<file path="src/rtl/program_loader_pkg.sv">
// program_loader_pkg: shared constants and FSM state encodings for the program loader.
package program_loader_pkg;
    localparam int MEM_DEPTH = 64;
    localparam int ADDR_W    = 6;
    localparam logic [2:0] S_LEN   = 3'd0;
    localparam logic [2:0] S_HI    = 3'd1;
    localparam logic [2:0] S_LO    = 3'd2;
    localparam logic [2:0] S_WRITE = 3'd3;
    localparam logic [2:0] S_CSUM  = 3'd4;
    localparam logic [2:0] S_DONE  = 3'd5;
    localparam logic [2:0] S_ERR   = 3'd6;
endpackage

</file>
<file path="src/rtl/program_loader.sv">
// program_loader: streams a length byte plus big-endian 16-bit words into program RAM,
// holding the CPU in reset until the load completes.
//   clk, reset_n (async, active-low)
//   rx_data/rx_valid/rx_ready : byte stream with valid/ready handshake
//   ram_we/ram_addr/ram_wdata : program RAM write port
//   cpu_reset_n               : released only after a successful load
//   load_done/load_error      : sticky status, cleared by reset
//   word_count                : words written so far
// Optional macro LOADER_CHECKSUM_EN adds a trailing XOR checksum byte.
module program_loader #(
    parameter int MEM_DEPTH = program_loader_pkg::MEM_DEPTH
) (
    input  logic                                clk,
    input  logic                                reset_n,
    input  logic [7:0]                          rx_data,
    input  logic                                rx_valid,
    output logic                                rx_ready,
    output logic                                ram_we,
    output logic [program_loader_pkg::ADDR_W-1:0] ram_addr,
    output logic [15:0]                         ram_wdata,
    output logic                                cpu_reset_n,
    output logic                                load_done,
    output logic                                load_error,
    output logic [6:0]                          word_count
);
    import program_loader_pkg::*;
`ifdef LOADER_CHECKSUM_EN
    localparam logic [2:0] S_FIN = S_CSUM;
    logic [7:0] csum_q, csum_d;
`else
    localparam logic [2:0] S_FIN = S_DONE;
`endif
    logic [2:0]        state_q, state_d;
    logic [7:0]        len_q, len_d;
    logic [7:0]        hi_q, hi_d;
    logic [6:0]        wc_q, wc_d;
    logic [ADDR_W-1:0] addr_q, addr_d;
    logic [15:0]       wdata_q, wdata_d;
    logic              xfer;
    // Ready is a pure state decode, gated low while reset is held.
    assign rx_ready = reset_n && (state_q == S_LEN || state_q == S_HI || state_q == S_LO
`ifdef LOADER_CHECKSUM_EN
                      || state_q == S_CSUM
`endif
                      );
    assign xfer        = rx_valid && rx_ready;
    assign ram_we      = state_q == S_WRITE;
    assign ram_addr    = addr_q;
    assign ram_wdata   = wdata_q;
    assign cpu_reset_n = state_q == S_DONE;
    assign load_done   = state_q == S_DONE;
    assign load_error  = state_q == S_ERR;
    assign word_count  = wc_q;
    always_comb begin
        state_d = state_q;
        len_d   = len_q;
        hi_d    = hi_q;
        wc_d    = wc_q;
        addr_d  = addr_q;
        wdata_d = wdata_q;
`ifdef LOADER_CHECKSUM_EN
        csum_d  = csum_q;
        if (xfer && (state_q == S_HI || state_q == S_LO))
            csum_d = csum_q ^ rx_data;
`endif
        case (state_q)
            S_LEN: if (xfer) begin
                len_d   = rx_data;
                state_d = (rx_data != 8'd0 && int'(rx_data) <= MEM_DEPTH) ? S_HI : S_ERR;
            end
            S_HI: if (xfer) begin
                hi_d    = rx_data;
                state_d = S_LO;
            end
            // Address/data are latched here so the write strobe can be a pure state decode.
            S_LO: if (xfer) begin
                wdata_d = {hi_q, rx_data};
                addr_d  = wc_q[ADDR_W-1:0];
                state_d = S_WRITE;
            end
            S_WRITE: begin
                wc_d    = wc_q + 7'd1;
                state_d = ({1'b0, wc_q} + 8'd1 < len_q) ? S_HI : S_FIN;
            end
`ifdef LOADER_CHECKSUM_EN
            S_CSUM: if (xfer) state_d = (rx_data == csum_q) ? S_DONE : S_ERR;
`endif
            default: ;
        endcase
    end
    always_ff @(posedge clk or negedge reset_n) begin
        if (!reset_n) begin
            state_q <= S_LEN;
            len_q   <= '0;
            hi_q    <= '0;
            wc_q    <= '0;
            addr_q  <= '0;
            wdata_q <= '0;
`ifdef LOADER_CHECKSUM_EN
            csum_q  <= '0;
`endif
        end else begin
            state_q <= state_d;
            len_q   <= len_d;
            hi_q    <= hi_d;
            wc_q    <= wc_d;
            addr_q  <= addr_d;
            wdata_q <= wdata_d;
`ifdef LOADER_CHECKSUM_EN
            csum_q  <= csum_d;
`endif
        end
    end
endmodule

</file>
<file path="config.mk">
export PLATFORM = ihp-sg13g2
export DESIGN_NAME = program_loader
export DESIGN_NICKNAME = d
export VERILOG_FILES = /design/src/rtl/program_loader_pkg.sv /design/src/rtl/program_loader.sv
export SDC_FILE = /design/constraint.sdc
export NUM_CORES = 1
export LEC_CHECK = 0
export BUFFER_PORTS_ARGS = -buffer_cell sg13g2_buf_4
export CORE_MARGIN = 20
export CORE_UTILIZATION = 55
export DETAILED_ROUTE_END_ITERATION = 12
export PLACE_DENSITY_LB_ADDON = 0.05
export SLEW_MARGIN = 15
export SYNTH_ARGS = -nofsm -noshare
export SYNTH_HDL_FRONTEND = slang
export SYNTH_SLANG_ARGS = --single-unit
</file>
<file path="constraint.sdc">
create_clock -name clk -period 1.75 [get_ports clk]
set_clock_uncertainty 0.2 [all_clocks]
set_input_delay 0.2625 -clock clk [delete_from_list [all_inputs] [get_ports clk]]
set_output_delay 0.2625 -clock clk [all_outputs]
set_load 0.02 [all_outputs]
</file>
Yosys cells after proc, flatten, opt, wreduce, memory -nomap -nowiden
Cells that the tools add are included.
{"block": "word_totals", "reg_bits": 48, "inputBits": 11, "wordCells": 36}
{"block": "op_classes", "n_addsub": 2, "n_lt_le_gt_ge": 2, "n_eq_ne": 8, "mux": 6, "n_reduce_logical": 12}
{"cell": "3-bit two-way mux", "n": 5}
{"cell": "3-bit case mux with 4 select lines", "n": 1}
{"cell": "7-bit by 1-bit adder with 8-bit output, second input constant", "n": 1}
{"cell": "8-bit by 7-bit less-or-equal comparator with 1-bit output, second input constant", "n": 1}
{"cell": "8-bit < comparator", "n": 1}
{"cell": "8-bit nonzero test", "n": 1}
{"cell": "7-bit by 1-bit adder with 7-bit output, second input constant", "n": 1}
{"cell": "3-bit by 2-bit == test with 1-bit output, second input constant", "n": 2}
{"cell": "3-bit == test, second input constant", "n": 2}
{"cell": "2-bit inequality test, second input constant", "n": 3}
{"cell": "2-bit AND reduction", "n": 3}
{"cell": "4-bit AND reduction", "n": 1}
{"cell": "4-bit nonzero test", "n": 1}
{"cell": "3-bit by 1-bit == test with 1-bit output, second input constant", "n": 1}
{"cell": "1-bit logical AND", "n": 3}
{"cell": "3-bit logical NOT", "n": 1}
{"cell": "1-bit logical OR", "n": 2}

Longest topological paths before layout
Gate-level depths: netlist (run 1).
{"block": "depth", "depth_word": 7, "mapped_depth": 7, "depth_no_buf": 6}

Worst setup path after synthesis (run 1)
Ideal clock, no wire load.
{"block": "synth_timing", "kind": "register to register", "start": "reg wc_q[1] (netlist: word_count[1])", "end": "reg state_q[2]", "arrival_ns": 1.080, "required_time_ns": 1.422, "setup_slack_ns": 0.342, "stages_incl_launch_ff": 8, "n_path_buf": 1, "synth_period_minus_slack_ns": 1.408, "cell_sequence": "dfrbpq_1 buf_16 and4_2 nand2_2 a21o_1 a221oi_1 nand3_1 o21ai_1"}
{"block": "synth_via", "elab_chain_len": 4}
{"element": "start: declaration", "line_no": "program_loader.sv:36", "text": "logic [6:0] wc_q, wc_d;"}
{"element": "start signal: assignment", "line_no": "program_loader.sv:106", "text": "wc_q <= wc_d;"}
{"element": "7-bit by 1-bit adder with 8-bit output", "line_no": "program_loader.sv:83", "text": "state_d = ({1'b0, wc_q} + 8'd1 < len_q) ? S_HI : S_FIN;"}
{"element": "8-bit < comparator", "line_no": "program_loader.sv:83"}
{"element": "3-bit two-way mux", "line_no": "program_loader.sv:83"}
{"element": "3-bit case mux with 4 select lines", "line_no": "program_loader.sv:66", "text": "case (state_q)"}
{"element": "end signal: assignment", "line_no": "program_loader.sv:103", "text": "state_q <= state_d;"}
{"element": "end: declaration", "line_no": "program_loader.sv:33", "text": "logic [2:0] state_q, state_d;"}
No other way between the ends.
A chain may end at the register's enable or synchronous reset.

Worst setup path in the final report (run 1)
Same ends and word-level chain as after synthesis.

==> impl_metrics.ini, run 1 <==
[placed_design]
dp_slack_ns = 0.255
globalplace.congestion = 0.507
port_buffers = 44
place_hpwl_um = 5250

[layout]
diodes = 0
drive_above_1_share = 0.242
area_delta_synth_final_pct = 19.3
multi_input_area_sq_um = 1520
nFillCells = 285
nets = 257
seq_area_sq_um = 2350
final_util = 0.709

[synthesis]
syn_nets = 193
ys.flop_type = dfrbpq_1
synth-xor-area-share = 0.0324
yosys.cell_count.top_type = dfrbpq_1
synth_top_area_cell = dfrbpq_1
ys_warn_count = 1
syn_inst = 182
ys_seq_area_frac = 0.583
synth.mux.area_fraction = 0.171
yosys-top-cells-area = dfrbpq_1 58%, mux2_1 17%, xnor2_1 2.2%
netlist_area_sq_um = 4030
post-synth-top-area-fraction = 0.583
synth_comb_area_leader = multiplexers
ys_ff_latch = 48
yosys-top-cells-count = 48 x dfrbpq_1, 37 x mux2_1, 10 x nor2_1
synth_cell_type_count = 31
yosys.area_share.simple = 0.112
synth.avg_cell_area_sq_um = 22.2
synth_compound_area_frac = 0.0598

[clock_tree]
cts_buffer_depth = 2
postCtsSetupBuffers = 0
cts_tree = built
cts_hold_buf = 0
post_cts_resized = 0
clkTransAtPathRegs_ns = 0.04
cts-root-buf = buf_4
insertion_delay_ns = 0.22
h-tree-depth = 3
clock-sinks = 48
numCtsBuffers = 9

[timing]
rsz0062_at_grt = false
setup_viol = 0
drv_fanout = 0
timing_hold_violations_final = 0
setup_slack_ns = 0.286
worst_pin_slew_ns = 0.255
fmax_mhz = 683
maxSlewViolCount = 0
setup_tns_ns = 0
finalCriticalPeriod_ns = 1.46
timing.hold.ws_ns = 0.0425
fin_crit_sh = 0.836
slew_headroom = 0.898

[flow_run]
drv_cap = 0

[run_status]
run_status = finished clean

[global_routing]
grt_util_all_layers = 0.0606
grt_max_degree = 9
grt_pass1_wl_um = 10700
overflow = 0
antenna_found_initial = 0
grt_pass1_vias = 1689

[routing]
wirelength_um = 6600
viasPerCell = 6.18
wl_metal3_um = 3060
top_layer_used = Metal4
wirelength_metal2_um = 3350
first_iter_violations = 87
antenna_left = 0
drcViolationCount = 0
route.vias.total = 1509
drt-wirelength-per-cell_um = 27.0
firstDrtPassIters = 4
route.metal4.wl_um = 189

[die]
die_h_um = 126
n_tap_cell = 0
initial_core_util = 0.595
fp-row-count = 21
io_pins = 45
dieArea_sq_um = 15800
coreArea_sq_um = 6780
die_w_um = 126

[power_and_ir_drop]
p_leak_nw = 160
cellPowerDensity_nw_per_um2 = 402
ir_worst_vdd_mv = 4.77

[worst_setup_path]
reg2reg_from = word_count[1]
crit_type = reg -> reg
cpMaxStageDelayCell = dfrbpq_1
max_stage_delay_ns = 0.27
crit_end = state_q[2]
worstPathMaxFanout = 8
cp-startpoint = word_count[1]
rrSetupSlack_ns = 0.29
start_kind = register
endpoint_kind = register
worstPathCellList = and4_2, nand2_2, a21o_1, a221oi_1, nand3_1, o21ai_1
rr_worst_depth = 6
critical_path_required_ns = 1.64
r2r_end = state_q[2]
cp.arrival_ns = 1.35

[min_path]
hold_path.class = in -> reg
## layer usage
metal / GRT usage / vias up
Metal1: - / 799
Metal2: 0.148 / 679
Metal3: 0.0988 / 31
Metal4: 0.00209 / 0
Metal5: 0 / -
## where the power goes
part	switching, mW	internal, mW
clock network	0.217	0.189
logic	0.0272	0.0187
registers	0.00304	1.48
## registers in the layout, indices dropped and copies added, names as in the netlist
| name | cells |
|---|---|
| state_q | 3 |
| len_q | 8 |
| word_count | 7 |
| ram_wdata | 16 |
| hi_q | 8 |
| ram_addr | 6 |
## critical path, delay by kind of cell, from the launching register on
family           cells  cell delay, ns
flip-flops           1            0.27
AND/OR/NAND/NOR      3            0.45
AO/OA/AOI/OAI        3            0.41
## final cells by class
cell class,count,share of cell area
Inverter,9,0.0102
Clock buffer,9,0.0272
Sequential cell,48,0.489
Multi-Input combinational cell,117,0.315
Timing Repair Buffer,61,0.159
## how the worst min path moves through the flow
stage / end / startpoint / cells past startpoint / slack [ns]
after detailed placement: ram_wdata[15] / hi_q[7] / 1 / 0.11
final: len_q[7] / rx_data[7] / 2 / 0.04
after CTS: len_q[7] / rx_data[7] / 2 / 0.03
after global routing: ram_wdata[7] / rx_data[7] / 2 / 0.02
after floorplan: len_q[6] / len_q[6] / 2 / 0.09
after global placement: ram_wdata[12] / hi_q[4] / 1 / 0.11
## logic make-up (layout without fill, tap and decap cells)
| logic type | Yosys count | after routing |
|---|---|---|
| buf+inv | 17 | 79 |
| simple gates | 47 | 47 |
| mux | 38 | 38 |
| xor+xnor | 9 | 9 |
| flops | 48 | 48 |
| compound gates | 23 | 23 |
## metrics by stage
| step | power [mW] | cells | instance area (sq um) |
|---|---|---|---|
| 4_1_cts | 1.95 | 244 | 4810 |
| 6_report | 1.93 | 244 | 4810 |
| 5_1_grt | 1.99 | 244 | 4810 |
| 3_5_place_dp | 1.55 | 235 | 4680 |
| 2_1_floorplan | 1.51 | 182 | 4030 |
| 3_3_place_gp | 1.55 | 235 | 4680 |
## cell usage in the layout (no fill, tap or decap), types with 2 or more instances in the layout
cell | netlist | routed
buf_4 | 0 | 53
dfrbpq_1 | 48 | 48
mux2_1 | 37 | 37
buf_1 | 3 | 16
nor2_1 | 10 | 10
inv_1 | 9 | 9
nand2b_1 | 7 | 7
a21oi_1 | 7 | 7
o21ai_1 | 7 | 7
xnor2_1 | 6 | 6
nand2_1 | 6 | 6
nand3_1 | 5 | 5
and3_1 | 4 | 4
xor2_1 | 3 | 3
a22oi_1 | 3 | 3
a221oi_1 | 3 | 3
a21o_1 | 3 | 3
nand3b_1 | 2 | 2
nor3_2 | 2 | 2
nor4_1 | 2 | 2
and2_1 | 2 | 2
(Power assumes the default switching activity.)
==> run 2: changes to the inputs <==
Settings changed: CORE_UTILIZATION 55 to 50.
Clock period 1.75 ns to 1.3 ns, I/O delays scaled along.
==> run 2 against run 1 <==
- wire length is 15% higher
- global-route usage up 0.26 points
- worst setup slack got worse by 0.28 ns
- design area grew 7.8%
- first-iteration DRC count up 14%
- combinational power up 67%
- sequential share of layout area down 3.4 points
- critical path type unchanged
- largest cell class unchanged
==> impl_metrics.ini, run 2 (synthesis results as in run 1) <==
[global_routing]
grt_pass1_wl_um = 11700
grt_pass1_vias = 1732
antenna_found_initial = 0
grt_max_degree = 9
overflow = 0
grt_util_all_layers = 0.0631

[layout]
diodes = 0
nFillCells = 354
largest_register_ffs = 16
final_cell_mix = 54 x buf_4, 45 x dfrbpq_1, 37 x mux2_1
postLayoutCellArea_sq_um = 5180
drive_above_1_share = 0.273
final_common_cell = buf_4
final_util = 0.668
nets = 281
area_delta_synth_final_pct = 28.5

[routing]
drcViolationCount = 0
first_iter_violations = 99
antenna_left = 0
firstDrtPassIters = 4
wirelength_metal2_um = 4130
drt-wirelength-per-cell_um = 27.5
wl_metal3_um = 3180
wirelength_um = 7560
route.vias.total = 1685
route.metal4.wl_um = 252
viasPerCell = 6.13

[clock_tree]
cts_buffer_depth = 2
clkTransAtPathRegs_ns = 0.05
numCtsBuffers = 9
cts_tree = built
insertion_delay_ns = 0.23
clock-sinks = 48
cts-root-buf = buf_4
h-tree-depth = 3

[worst_setup_path]
cpMaxStageDelayCell = dfrbpq_2
cp.arrival_ns = 1.19
critical_path_required_ns = 1.20
max_stage_delay_ns = 0.21
worstPathCellList = and4_2, nand2_2, buf_1, a221oi_1, nand3_1, o21ai_1
path_buf_inv = 1
worstPathMaxFanout = 4
cp_top_family = simple AND/OR/NAND/NOR gates
crit_type = reg -> reg
endpoint_kind = register
start_kind = register

[power_and_ir_drop]
p_leak_nw = 202
cellPowerDensity_nw_per_um2 = 524
ir_worst_vdd_mv = 4.31

[timing]
maxSlewViolCount = 0
setup_tns_ns = 0
timing.hold.ws_ns = 0.0456
setup_viol = 0
drv_fanout = 0
setup_slack_ns = 0.00981
fin_crit_sh = 0.992
slew_headroom = 0.907
fmax_mhz = 775
timing_hold_violations_final = 0
finalCriticalPeriod_ns = 1.29
rsz0062_at_grt = true
worst_pin_slew_ns = 0.232

[die]
initial_core_util = 0.520
fp-row-count = 23
n_tap_cell = 0
die_h_um = 130
dieArea_sq_um = 16900
io_pins = 45
die_w_um = 130
coreArea_sq_um = 7760

[placed_design]
dp_slack_ns = -0.0225
place_hpwl_um = 5820
port_buffers = 44
dpl_cell_area_sq_um = 4870
globalplace.congestion = 0.532

[flow_run]
drv_cap = 0

[min_path]
hold_path.class = in -> reg

[run_status]
run_status = finished clean
==> run 2: changes by cell type in the layout (fill, tap and decap cells not counted), sizes merged <==
cell	previous run	this run
dlygate4sd3	0	6
buf	70	95
==> run 2: what timing repair did <==
action,4_1_cts,5_1_grt
setup endpoints to repair,1,5
pin swaps,0,2
hold buffers,6,0
gates resized for setup,1,7
endpoints found under the hold margin,18,0
setup buffers,1,0
==> run 2: final cells by class <==
cell class,instances,area [sq um],share of cell area
Inverter,9,50.8,0.00980
Sequential cell,48,2360,0.455
Clock buffer,16,181,0.0350
Timing Repair Buffer,85,1080,0.208
Multi-Input combinational cell,117,1520,0.293
==> run 2: final timing paths <==
| check | startpoint | endpoint | slack (ns) | cells after the start |
|---|---|---|---|---|
| worst max-delay path | word_count[1] | state_q[2] | 0.01 | 6 |
| worst min-delay path | rx_data[4] | len_q[4] | 0.05 | 3 |
| worst max register to register | word_count[1] | state_q[2] | 0.01 | 6 |
| worst min register to register | hi_q[4] | ram_wdata[12] | 0.12 | 1 |
| max in group asynchronous | reset_n | ram_wdata[3] | 0.28 | 4 |
| min in group asynchronous | reset_n | ram_wdata[7] | 0.15 | 2 |
==> run 2: worst reg2reg max path: cells and delay by family (launching register included) <==
| kind | cells | stage delay [ns] |
|---|---|---|
| AO/OA/AOI/OAI | 2 | 0.30 |
| flip-flops | 1 | 0.21 |
| AND/OR/NAND/NOR | 3 | 0.37 |
| buffers and inverters | 1 | 0.10 |
==> run 2: stage by stage <==
| stage | power (mW) | std cells |
|---|---|---|
| after floorplan | 2.03 | 182 |
| after global placement | 2.08 | 252 |
| after detailed placement | 2.09 | 252 |
| after CTS | 2.74 | 275 |
| after global routing | 2.80 | 275 |
| final | 2.72 | 275 |
==> run 2: power breakdown <==
group / internal [mW] / switching (mW)
registers: 1.99 / 0.00418
clock network: 0.315 / 0.331
logic: 0.0369 / 0.0396
total: 2.34 / 0.375
==> run 2: layer usage <==
metal / GRT usage / part of all wire / vias up
Metal1: - / - / 861
Metal5: 0 / 0 / -
Metal3: 0.0928 / 0.42 / 45
Metal4: 0 / 0.033 / 0
Metal2: 0.170 / 0.55 / 779
==> run 3: changes to the inputs <==
Settings changed: ABC_AREA set to 1, CORE_UTILIZATION 50 to 49, SKIP_LAST_GASP set to 1.
==> run 3 against run 2 <==
- the flow now finishes with violations (hold timing, setup timing)
- fmax decreased by 4.2%
- global-route usage decreased by 0.12 points
- via count increased by 5.6%
- wire length decreased by 4.3%
- utilization increased by 3.8 points
- sequential share of layout area decreased by 0.22 points
- largest cell class unchanged
==> impl_metrics.ini, run 3 <==
[run_status]
run_status = finished, violations left
violations = hold timing, setup timing

[timing]
worst_pin_slew_ns = 0.238
timing_hold_violations_final = 1
rsz0062_at_grt = true
maxSlewViolCount = 0
fmax_mhz = 742
timing.hold.ws_ns = -0.00115
fin_crit_sh = 1.04
slew_headroom = 0.905
setup_viol = 1
drv_fanout = 0
setup_slack_ns = -0.0474
finalCriticalPeriod_ns = 1.35

[routing]
antenna_left = 0
firstDrtPassIters = 4
first_iter_violations = 62
route.vias.total = 1779
drt-wirelength-per-cell_um = 21.8
drcViolationCount = 0
viasPerCell = 5.36
wirelength_um = 7240

[min_path]
hold_path.class = in -> reg

[clock_tree]
h-tree-depth = 3
clock-sinks = 48
insertion_delay_ns = 0.23
cts_tree = built
clkTransAtPathRegs_ns = 0.05
numCtsBuffers = 9
cts_buffer_depth = 2
cts-root-buf = buf_4

[layout]
diodes = 0
final_cell_mix = 55 x buf_4, 50 x nand2_1, 45 x buf_1
largest_register_ffs = 16
drive_above_1_share = 0.283
final_common_cell = buf_4
area_delta_synth_final_pct = 33.7
nets = 338

[power_and_ir_drop]
sw_frac_of_total = 0.136
cellPowerDensity_nw_per_um2 = 515
power_frac_seq = 0.737
p_comb_frac = 0.023
p_leak_nw = 174
p_switching_mw = 0.366
ir_worst_vdd_mv = 13.5
p_clk_frac = 0.240
p_int_mw = 2.32

[placed_design]
dp_slack_ns = -0.0322
place_hpwl_um = 5600
globalplace.congestion = 0.515
port_buffers = 44

[die]
initial_core_util = 0.528
n_tap_cell = 0
coreArea_sq_um = 7380
io_pins = 45
fp-row-count = 22
die_w_um = 129
die_h_um = 129
dieArea_sq_um = 16700

[global_routing]
overflow = 0
antenna_found_initial = 0
grt_pass1_wl_um = 11200
grt_pass1_vias = 1880
grt_util_all_layers = 0.0620
grt_max_degree = 9

[synthesis]
ys_warn_count = 1
ys.flop_type = dfrbpq_1
yosys-top-cells-area = dfrbpq_1 60%, nand2_1 10%, o21ai_1 7.7%
syn_inst = 226
syn_nets = 237
post-synth-top-area-fraction = 0.603
synth_top_area_cell = dfrbpq_1
ys_ff_latch = 48
yosys.cell_count.top_type = nand2_1
yosys-top-cells-count = 54 x nand2_1, 48 x dfrbpq_1, 33 x o21ai_1
synth_cell_type_count = 22
ys_seq_area_frac = 0.603
synth.avg_cell_area_sq_um = 17.3
netlist_area_sq_um = 3900

[worst_setup_path]
path_common_cell = nand2_2
critical_path_required_ns = 1.21
cpMaxStageDelayCell = dfrbpq_2
cp_top_family = simple AND/OR/NAND/NOR gates
worstPathMaxFanout = 3
endpoint_kind = register
start_kind = register
crit_type = reg -> reg
cp.arrival_ns = 1.26
worstPathCellList = nand3_1, nor2_2, nand4_1, buf_1, buf_1, or2_1, nand2_2, nand2_2, nand2_2, nand2_2, nand2_2
max_stage_delay_ns = 0.20
path_buf_inv = 2

[flow_run]
drv_cap = 0
[run 3: cell types whose count changed after synthesis, sizes merged, moves of 4 or more]
cell / change
inv: +11
nand2: +55
nand2b: -5
xnor2: -4
mux2: -29
nor2: +6
o21ai: +26
[run 3: per-stage QoR]
step	setup TNS, ns	instances	utilization	power (mW)	instance area [sq um]
4_1_cts	-0.0277	326	0.686	2.70	5060
5_1_grt	-0.372	332	0.706	2.76	5210
3_5_place_dp	-0.0621	309	0.657	2.07	4850
6_report	-0.0474	332	0.706	2.69	5210
3_3_place_gp	-0.0414	309	0.657	2.07	4850
2_1_floorplan	-0.0490	226	-	2.02	3910
[run 3: cells by family after synthesis]
kind of cell              after synthesis  synth area share
xor gates and xnor gates                2           0.00745
buffers and inverters                  29            0.0493
muxes                                   9            0.0419
DFF                                    48             0.603
and+or+nand+nor                        94             0.195
AOI/OAI and AO/OA                      44             0.103
[run 3: area by class of cell]
class	count	area (sq um)
clock buffers	16	181
fillers	349	2170
inverters	20	114
multi-input cells	149	1380
flip-flops and latches	48	2360
repair buffers	99	1170
[run 3: final timing paths]
| check | start | end | slack (ns) | depth (start not counted) |
|---|---|---|---|---|
| hold / removal | rx_valid | state_q[1] | -0.001 | 5 |
| min in group asynchronous | reset_n | ram_wdata[7] | 0.13 | 2 |
| hold reg to reg | len_q[0] | len_q[0] | 0.09 | 2 |
| max in group asynchronous | reset_n | word_count[0] | 0.30 | 4 |
| setup / recovery | word_count[0] | state_q[2] | -0.05 | 11 |
| setup reg to reg | word_count[0] | state_q[2] | -0.05 | 11 |
[run 3: metal layers]
layer / routed length (um) / share of wire / GRT usage
Metal2: 3750 / 0.52 / 0.146
Metal3: 3450 / 0.48 / 0.106
Metal4: 28 / 0.0039 / 0
Metal5: 0 / 0 / 0
[run 3: what timing repair did]
item	4_1_cts	5_1_grt
hold endpoints to repair	2	3
resized for setup	3	18
endpoints found under the setup margin	3	38
pin swaps	2	7
setup buffers	0	5
gates cloned	0	0
hold buffers	1	1
[run 3: worst min-delay path, stage by stage]
cell and delay [ns]:
buf_4 0.06, nand2_2 0.03, inv_2 0.03, nand2_1 0.04
o21ai_1 0.04
[run 3: power by group through the flow]
stage               Combinational, mW  Sequential (mW)  Clock [mW]
finish                         0.0627             1.98       0.644
global route                   0.0690             1.98       0.711
CTS                            0.0616             1.98       0.656
detailed placement             0.0593             2.01           0
global placement               0.0591             2.01           0
floorplan                      0.0103             2.01           0
